===== src/rtl/round_robin_arb_n.sv =====
// N-channel round-robin FIFO pop arbiter with burst hold, fixed-priority mode
// and downstream stall; select/valid are registered one cycle behind pop.
module round_robin_arb_n #(
  parameter int NUM_CH    = 4,
  parameter int SEL_W     = $clog2(NUM_CH),
  parameter int MAX_BURST = 2
) (
  input  logic              clk,
  input  logic              reset_L,
  input  logic [NUM_CH-1:0] request,
  input  logic              dest_full,
  input  logic              prio_mode,
  output logic [NUM_CH-1:0] pop,
  output logic [SEL_W-1:0]  port_sel,
  output logic              valid_out
);

  localparam logic [3:0] HOLD_LIM = 4'(MAX_BURST - 1);

  logic [SEL_W-1:0] last_grant;
  logic [3:0]       burst_cnt;
  logic             granted_once;
  logic [SEL_W-1:0] win;
  logic [SEL_W-1:0] cand;
  logic             win_vld;

  // granted_once keeps the reset value of last_grant from being treated as a
  // burst in progress, so the first grant after reset goes to channel 0.
  always_comb begin
    win     = '0;
    cand    = '0;
    win_vld = 1'b0;
    if (reset_L && !dest_full && (|request)) begin
      win_vld = 1'b1;
      if (prio_mode) begin
        for (int i = NUM_CH - 1; i >= 0; i--) begin
          cand = SEL_W'(i);
          if (request[cand]) win = cand;
        end
      end else if (granted_once && request[last_grant] && (burst_cnt < HOLD_LIM)) begin
        win = last_grant;
      end else begin
        // descending scan so the nearest candidate after last_grant wins
        for (int k = NUM_CH; k >= 1; k--) begin
          cand = SEL_W'((int'(last_grant) + k) % NUM_CH);
          if (request[cand]) win = cand;
        end
      end
    end
  end

  always_comb begin
    pop = '0;
    if (win_vld) pop[win] = 1'b1;
  end

  always_ff @(posedge clk or negedge reset_L) begin
    if (!reset_L) begin
      last_grant   <= SEL_W'(NUM_CH - 1);
      burst_cnt    <= '0;
      granted_once <= 1'b0;
      port_sel     <= '0;
      valid_out    <= 1'b0;
    end else if (win_vld) begin
      port_sel     <= win;
      valid_out    <= 1'b1;
      last_grant   <= win;
      granted_once <= 1'b1;
      if (win == last_grant && !prio_mode)
        burst_cnt <= (burst_cnt != 4'hF) ? burst_cnt + 4'd1 : burst_cnt;
      else
        burst_cnt <= '0;
    end else begin
      valid_out <= 1'b0;
      // a stall keeps the burst count; only a true idle cycle clears it
      if (!dest_full) burst_cnt <= '0;
    end
  end

endmodule


===== config.mk =====
export PLATFORM = ihp-sg13g2
export DESIGN_NAME = round_robin_arb_n
export DESIGN_NICKNAME = d
export VERILOG_FILES = /design/src/rtl/round_robin_arb_n.sv
export SDC_FILE = /design/constraint.sdc
export NUM_CORES = 1
export LEC_CHECK = 0
export BUFFER_PORTS_ARGS = -buffer_cell sg13g2_buf_2
export CORE_MARGIN = 17
export CORE_UTILIZATION = 35
export DETAILED_ROUTE_END_ITERATION = 6
export PLACE_DENSITY_LB_ADDON = 0.08
export SYNTH_ARGS = -nofsm -noshare
export SYNTH_HDL_FRONTEND = slang
export SYNTH_SLANG_ARGS = --single-unit
export TNS_END_PERCENT = 1

===== constraint.sdc =====
create_clock -name clk -period 3.2 [get_ports clk]
set_input_delay 0.48 -clock clk [delete_from_list [all_inputs] [get_ports clk]]
set_output_delay 0.48 -clock clk [all_outputs]
set_load 0.05 [all_outputs]

* After elaboration in Yosys (flattened, before gate mapping)
Cells that the tools add are included.
** Word-level totals
- Bits in registers :: 10
- Output and inout bits :: 7
** Operators by class
- Add/sub/neg operators :: 5
- Order comparisons :: 8
- Eq/ne operators :: 4
- Mux-type cells :: 30
- Reductions and logical operators :: 10
** Operators by type and width (count)
- $mux 2 :: 11
- $mux 4 :: 5
- $lt 2x3->1 const B :: 6
- $bmux 1 s2 :: 5
- $mux 1 :: 8
- $logic_and 1x1->1 :: 6
- $add 2x1->2 const B :: 2
- $add 2x2->2 const B :: 2
- $add 4x1->4 const B :: 1
- $lt 4x1->1 const B :: 1
- $ne 4x4->1 const B :: 1
- $reduce_or 4->1 :: 1
- $ne 3x2->1 const B :: 1
- $demux 1 s2 :: 1
- $eq 2x2->1 :: 1
- $ge 2x1->1 const B :: 1
- $logic_not 1->1 :: 2
- $ne 2x1->1 const B :: 1
- $reduce_and 2->1 :: 1

* Longest topological paths before layout
Gate-level depths: netlist of run 1.
- Depth after elaboration :: 15
- Depth in mapped cells :: 8
- Depth with buffers taken out :: 7

* Worst setup path before layout of run 1
No wires, ideal clock.
- Path type :: input port to output port
- Start :: input request[1]
- End :: output pop[2]
- Arrival :: 1.538 ns
- Data required time :: 2.720 ns
- Setup slack :: 1.182 ns
- Stages on the path :: 5
- Path buffers :: 0
- Cell sequence :: mux2_2 > and4_1 > nor4_2 > a21oi_1 > nor3_1
** Between the ends
- Longest elaborated chain between the ends :: 14
- Elaborated cells on any way between the ends :: 30
- Those cells by class :: order compare (2); mux (23); reduce/logical (5)
** RTL lines
- start, declared :: line 10 : input logic [NUM_CH-1:0] request,
- $bmux 1 s2 :: line 46 : if (request[cand]) win = cand;
- $mux 1 (implied by the code) :: line 46
- $mux 2 (4 in series) :: line 46
- $mux 2 :: line 40 : end else if (granted_once && request[last_grant] && (burst_cnt < HOLD_LIM)) begin
- $mux 2 :: line 35 : if (prio_mode) begin
- $mux 2 :: line 33 : if (reset_L && !dest_full && (|request)) begin
- $lt 2x3->1 (implied by the code) or $ge 2x1->1 (tied branches) :: line 54 : if (win_vld) pop[win] = 1'b1;
- $logic_and 1x1->1 (implied by the code) :: line 54
- $mux 1 (implied by the code) :: line 54
- $demux 1 s2 :: line 54
- $mux 4 * :: line 54
- end, declared :: line 13 : output logic [NUM_CH-1:0] pop,
Mark *: on every way between the ends. The rest lies on a longest branch, timed or not. The select of a mux whose other input is x is not followed.

* Final worst setup path of run 1
- Start :: register last_grant[0]
- End :: output pop[2]
** Between the ends
- Longest elaborated chain between the ends :: 15
- Elaborated cells on any way between the ends :: 29
- Those cells by class :: add/sub (4); order compare (2); mux (20); reduce/logical (3)
** RTL lines
- start, declared :: line 20 : logic [SEL_W-1:0] last_grant;
- start signal, assigned :: line 59 : last_grant <= SEL_W'(NUM_CH - 1);
- start signal, assigned :: line 67 : last_grant <= win;
- $add 2x1->2 :: line 45 : cand = SEL_W'((int'(last_grant) + k) % NUM_CH);
- $bmux 1 s2 :: line 46
- $mux 1 (implied by the code) :: line 46
- $mux 2 (4 in series) :: line 46
- $mux 2 * :: line 40
- $mux 2 * :: line 35
- $mux 2 * :: line 33
- $lt 2x3->1 (implied by the code) or $ge 2x1->1 (tied branches) :: line 54
- $logic_and 1x1->1 (implied by the code) :: line 54
- $mux 1 (implied by the code) :: line 54
- $demux 1 s2 * :: line 54
- $mux 4 * :: line 54
Marked as above.

==> summary.md, run 1 <==
| Metric | Value |
|---|---|
| Status | completed |
| Ratio of cells with drive above 1 in the final layout | 18.85% |
| Routed wire length | 2.625 mm |
| I/O pins | 15 |
| # port buffers | 14 |
| Unrepaired setup endpoints after global routing | false |
| Antenna viol nets, final | 0 |
| Wl on Metal2 | 1.437 mm |
| Crit path kind | register to primary output |
| Post-layout util | 40.76% |
| CTS max path bufs | 2 |
| Final Max Slew Viols | 0 |
| Drc violations | 0 |
| Post-CTS Setup Bufs | 0 |
| Critical path fanouts, max | 8 |
| Worst setup EP type | primary output |
| Period utilization | 65.73% |
| Final setup fails | 0 |
| Clock Pin Slew Worst Setup and Hold Paths | 0.06 ns |
| # diodes | 0 |
| Startpoint types | register |
| Relative slew slack | 83.34% |
| GPL Wtd Cong | 0.4688 |
| H-tree depth reported by CTS | 1 |
| Via/cell ratio | 6.361 |
| Peak Freq | 475.4 MHz |
| Syn_nets | 112 |
| Layout area overhead | 7.371% |
| Commonest non-fill, non-tap cell in the layout | buf_2 |
| FF+latch count, synth | 10 |
| Setup_tns | 0 ns |
| Commonest non-fill, non-tap cells in the layout | buf_2, a21oi_1, inv_1, dfrbpq_1, nand2b_1 |
| Synth Warn # | 1 |
| Actual slew at the worst max-slew pin | 0.4179 ns |
| Number of global-route vias before repair | 797 |
| Die X | 98.96 um |
| Final Hold Viols | 0 |
| Pre-CTS WS | 1.185 ns |
| Taps Inserted | 0 |
| CP Data Required Time | 2.72 ns |
| Detailed Route Iter0 Violations | 60 |
| CTS Hold Bufs | 0 |
| Via count | 776 |
| WHS | 0.3035 ns |
| Core Region | 0.003890 sq mm |
| Crit path largest cell delay | 0.27 ns |
| Max-fanout violation count | 0 |
| Clock skew | 0.004664 ns |
| Global-route wire length before repair | 4.701 mm |
| Routed length per placed instance | 21.52 um |
| Total Power | 341.2 uW |
| Worst hold-check path type | register to register |
| Clock Latency Late Sink | 0.16 ns |
| Leak Pwr | 147.3 nW |
| CTS sink cnt | 10 |
| Die H | 98.96 um |
| Std-Cell Rows | 16 |
| Antenna violations before repair | 0 |
| Num CTS Buffers | 3 |
| Root Buffer | buf_2 |
| Hpwl dp | 2.120 mm |
| Cells after Synth | 104 |
| Setup ws final | 1.097 ns |
| Metal3 wire length | 1.146 mm |
| GRT overflow | 0 |
| Worst Path Arrival | 1.62 ns |
| Pwr Density | 215.2 mW/mm^2 |
| Cell variety after synth | 29 |
| Seq/Total Area, Yosys | 33.17% |
| WL Metal4 | 42 um |
| Post-CTS sizing | 0 |
| Fin nets | 132 |
| Worst path slowest cell | dfrbpq_1 |
| Fin crit period | 2.103 ns |
| Initial core utilization | 37.97% |
| Largest net degree at the start of global routing | 9 |
| Die area | 0.009793 sq mm |
| Synth Cell Area | 0.001477 sq mm |
| CP cell instances | buf_1 -> mux2_2 -> and4_1 -> nor4_2 -> a21oi_1 -> nor3_1 -> buf_2 |
| GRT Total Usage | 4.282% |
| Max_cap viols | 0 |
| CTS tree | done |
| Drt first pass iters | 4 |
| Mean Syn Cell Area | 14.20 sq um |
| Peak VDD IR | 2.463 mV |
## critical path, delay by kind of cell (launching register included)
kind	cells	cell delay, ns
DFF	1	0.27
and+or+nand+nor	3	0.42
buffers and inverters	2	0.36
AOI/OAI and AO/OA	1	0.20
muxes	1	0.21
## kinds of logic after synthesis
family | after synthesis | share of synthesized area (%)
AND/OR/NAND/NOR | 49 | 32.07
multiplexers | 3 | 5.283
flip-flops | 10 | 33.17
buffers and inverters | 14 | 9.215
AO/OA/AOI/OAI | 27 | 19.28
XOR/XNOR | 1 | 0.9829
## worst paths after layout
| kind | from | end | slack (ns) | cells after the start |
|---|---|---|---|---|
| min in group asynchronous | reset_L | port_sel[0]$_DFFE_PN0P_ | 0.51 | 1 |
| setup / recovery | last_grant[0]$_DFFE_PN1P_ | pop[2] | 1.10 | 7 |
| hold reg to reg | granted_once$_DFFE_PN0P_ | granted_once$_DFFE_PN0P_ | 0.30 | 1 |
| hold / removal | granted_once$_DFFE_PN0P_ | granted_once$_DFFE_PN0P_ | 0.30 | 1 |
| max in group asynchronous | reset_L | burst_cnt[0]$_DFFE_PN0P_ | 2.41 | 2 |
| setup reg to reg | last_grant[0]$_DFFE_PN1P_ | burst_cnt[1]$_DFFE_PN0P_ | 1.66 | 6 |
## flip-flops by register name (all words and copies together), names as in the netlist
register      flops
port_sel          2
burst_cnt         4
valid_out         1
last_grant        2
granted_once      1
## power by group
group / switching (mW) / total, mW / internal (mW)
Sequential: 0.00851 / 0.191 / 0.182
Clock: 0.0244 / 0.0431 / 0.0186
Combinational: 0.0620 / 0.107 / 0.0451
## layout make-up
cell class              count  area (sq um)
flip-flops and latches     10         489.9
clock buffers               3         27.22
inverters                  10         54.43
multi-input cells          80         851.0
repair buffers             19         163.3
fillers                   261          2304
## per-layer routing
metal   vias up  global-route usage (%)  part of all wire, %
Metal2      351                   11.45                   55
Metal4        0                       0                  1.6
Metal1      412                       -                    -
Metal3       13                   6.324                   44
Metal5        -                       0                    0
## synth_stat cells
cell      count  share of area [%]
nand2_1       7                3.4
xor2_1        1               0.98
a21oi_1      11                6.8
nand4_1       5                3.7
and2_1        2                1.2
nor4_2        1                1.5
nand2_2       1               0.74
nand3b_1      3                2.6
nand2b_1      9                5.5
inv_1        10                3.7
buf_16        1                3.1
nor3_1        2                1.2
o21ai_1       4                2.5
mux4_1        1                2.6
nor3_2        1                1.1
or3_1         1               0.86
nor2b_1       2                1.2
a21o_1        6                5.2
buf_4         2                2.0
nand3_1       4                2.5
mux2_2        2                2.7
dfrbpq_1     10                 33
a221oi_1      2                2.0
and4_1        1               0.98
and3_1        1               0.86
a22oi_1       4                2.9
or2_2         1               0.74
buf_1         1               0.49
nor2_1        8                3.9
## per-stage QoR
| stage | area, sq um | instances |
|---|---|---|
| 2_1_floorplan | 1477 | 104 |
| 3_3_place_gp | 1559 | 119 |
| 3_5_place_dp | 1559 | 119 |
| 4_1_cts | 1586 | 122 |
| 5_1_grt | 1586 | 122 |
| 6_report | 1586 | 122 |
Power figures use the tool's default switching activity.
==> run 2: changes to the inputs <==
Clock period 3.2 ns to 1.95 ns, I/O delays scaled along.
==> run 2 against run 1 <==
Net effect: clock-buffer cell count did not move; critical path type unchanged; worst hold slack got worse by 0.0079 ns; setup slack got worse by 0.92 ns.
==> summary.md, run 2 (synthesized netlist as in run 1, its figures left out) <==
| Metric | Value |
|---|---|
| Commonest non-fill, non-tap cell in the layout | buf_2 (unchanged) |
| Combinational share of power | 32.3% (was 31.4%) |
| FF-to-FF setup slack | 0.25 ns (was 1.66 ns) |
| Seq pwr share | 54.6% (was 56.0%) |
| CTS Hold Bufs | 0 (unchanged) |
| CP Launch Point | last_grant[0]$_DFFE_PN1P_ (unchanged) |
| Sequential standard cell area | 489.9 sq um (unchanged) |
| CTS sink cnt | 10 (unchanged) |
| Clock skew | 0.008508 ns (was 0.004664 ns) |
| Clock Pin Slew Worst Setup and Hold Paths | 0.07 ns (was 0.06 ns) |
| Routed length per placed instance | 24.32 um (was 21.52 um) |
| Setup_tns | 0 ns (unchanged) |
| Crit path kind | register to primary output (unchanged) |
| GPL Wtd Cong | 0.5083 (was 0.4688) |
| Clock power share | 13.1% (was 12.6%) |
| Via/cell ratio | 6.447 (was 6.361) |
| Reg2reg start | last_grant[0]$_DFFE_PN1P_ (unchanged) |
| Commonest non-fill, non-tap cells in the layout | buf_2, a21oi_1, inv_1, dfrbpq_1, nand2b_1 (unchanged) |
| I/O pins | 15 (unchanged) |
| Via count | 793 (was 776) |
| Filler cells | 245 (was 261) |
| Root Buffer | buf_2 (unchanged) |
| Actual slew at the worst max-slew pin | 0.4951 ns (was 0.4179 ns) |
| Global-route wire length before repair | 4.968 mm (was 4.701 mm) |
| CTS tree | done (unchanged) |
| Die X | 98.96 um (unchanged) |
| Hpwl dp | 2.400 mm (was 2.120 mm) |
| Sw Pwr | 165.0 uW (was 94.91 uW) |
| Critical path fanouts, max | 8 (unchanged) |
| Die H | 98.96 um (unchanged) |
| Peak VDD IR | 2.426 mV (was 2.463 mV) |
| Internal power | 405.8 uW (was 246.2 uW) |
| # diodes | 0 (unchanged) |
| Pwr Density | 358.0 mW/mm^2 (was 215.2 mW/mm^2) |
| Drc violations | 0 (unchanged) |
| Number of global-route vias before repair | 801 (was 797) |
| Worst Path Arrival | 1.49 ns (was 1.62 ns) |
| GRT overflow | 0 (unchanged) |
| Relative slew slack | 80.25% (was 83.34%) |
| Period utilization | 91.17% |
| Layout area overhead | 7.985% (was 7.371%) |
| Num CTS Buffers | 3 (unchanged) |
| Final Max Slew Viols | 0 (unchanged) |
| Max_cap viols | 0 (unchanged) |
| Peak Freq | 562.5 MHz |
| Placed instance count | 119 (unchanged) |
| Antenna viol nets, final | 0 (unchanged) |
| Fin nets | 133 (was 132) |
| Worst setup EP type | primary output (unchanged) |
| Area of the multi-input gates | 851.0 sq um (unchanged) |
| CTS max path bufs | 2 (unchanged) |
| Total Power | 571.0 uW (was 341.2 uW) |
| Status | completed (unchanged) |
| Std-Cell Rows | 16 (unchanged) |
| Max-fanout violation count | 0 (unchanged) |
| H-tree depth reported by CTS | 1 (unchanged) |
| Die area | 0.009793 sq mm (unchanged) |
| Startpoint types | register (unchanged) |
| Core Region | 0.003890 sq mm (unchanged) |
| Initial core utilization | 37.97% (unchanged) |
| Top Registers | burst_cnt (4), last_grant (2), port_sel (2) (unchanged) |
| Routed wire length | 2.991 mm (was 2.625 mm) |
| Switching part of the total | 28.90% (was 27.82%) |
| Fin crit period | 1.778 ns |
| R2r worst-path depth | 8 (was 6) |
| Leak Pwr | 149.5 nW (was 147.3 nW) |
| CP Data Required Time | 1.66 ns (was 2.72 ns) |
| Unrepaired setup endpoints after global routing | false (unchanged) |
| Final setup fails | 0 (unchanged) |
| # port buffers | 14 (unchanged) |
| Max FFs per register | 4 (unchanged) |
| Final Hold Viols | 0 (unchanged) |
| Worst Hold Path Cells | 1 (unchanged) |
| Final Non-Filler Cells | 123 (was 122) |
| Worst r2r dst | burst_cnt[1]$_DFFE_PN0P_ (unchanged) |
| Antenna violations before repair | 0 (unchanged) |
| Drt first pass iters | 4 (unchanged) |
| Taps Inserted | 0 (unchanged) |
| Detailed Route Iter0 Violations | 44 (was 60) |
| Largest net degree at the start of global routing | 9 (unchanged) |
| Ratio of cells with drive above 1 in the final layout | 19.51% (was 18.85%) |
| Worst hold-check path type | register to register (unchanged) |
| Top reg by flops | burst_cnt (unchanged) |
| GRT Total Usage | 4.624% (was 4.282%) |
| Clock Latency Late Sink | 0.16 ns (about the same) |
| Worst setup path end | pop[1] (was pop[2]) |
==> run 2: cell types whose count changed in the layout (fill, tap and decap cells not counted) <==
cell and delta:
buf_2 +1
==> run 2: how the worst min path moves through the flow <==
| stage | start | end | slack (ns) |
|---|---|---|---|
| after floorplan | granted_once$_DFFE_PN0P_ | granted_once$_DFFE_PN0P_ | 0.26 |
| after global placement | granted_once$_DFFE_PN0P_ | granted_once$_DFFE_PN0P_ | 0.27 |
| after detailed placement | granted_once$_DFFE_PN0P_ | granted_once$_DFFE_PN0P_ | 0.27 |
| after CTS | granted_once$_DFFE_PN0P_ | granted_once$_DFFE_PN0P_ | 0.30 |
| after global routing | reset_L | valid_out$_DFF_PN0_ | 0.31 |
| final | granted_once$_DFFE_PN0P_ | granted_once$_DFFE_PN0P_ | 0.30 |
==> run 2: power by group through the flow <==
stage                     logic, mW  clock network (mW)  registers (mW)
after CTS                     0.181              0.0766           0.312
after global routing          0.203              0.0852           0.313
after global placement        0.178                   0           0.316
after floorplan               0.134                   0           0.333
final                         0.185              0.0746           0.312
after detailed placement      0.181                   0           0.316
==> run 2: per-stage QoR <==
stage	setup WS (ns)	utilization [%]	area (sq um)	hold slack, ns
6_report	0.1722	41.00	1595	0.2956
5_1_grt	0.03034	41.00	1595	0.3054
4_1_cts	0.1287	40.76	1586	0.2981
3_5_place_dp	0.2959	40.07	1559	0.2739
3_3_place_gp	0.3118	40.07	1559	0.2729
2_1_floorplan	0.2842	-	1477	0.2608
==> run 2: metal layers <==
layer / wire [um] / GRT usage (%) / vias up / share of wire (%)
Metal5: 0 / 0 / - / 0
Metal4: 34 / 0 / 0 / 1.1
Metal3: 1253 / 6.823 / 14 / 42
Metal2: 1703 / 12.37 / 363 / 57
Metal1: - / - / 416 / -
==> run 2: worst max-delay path, stage by stage, from the launching register on <==
cell	delay, ns
dfrbpq_1	0.25
buf_2	0.16
o21ai_1	0.09
a221oi_1	0.23
nand3_1	0.16
a21o_1	0.17
a21oi_1	0.09
buf_2	0.16
==> run 2: cell type report <==
| type | count | area share [%] |
|---|---|---|
| multi-input cells | 80 | 53.36 |
| clock buffers | 3 | 1.706 |
| flip-flops and latches | 10 | 30.72 |
| inverters | 10 | 3.413 |
| repair buffers | 20 | 10.81 |
==> run 2: what timing repair did <==
action / in CTS / in global routing
gates resized for setup: 0 / 1
setup buffers: 0 / 1
endpoints found under the setup margin: 0 / 3
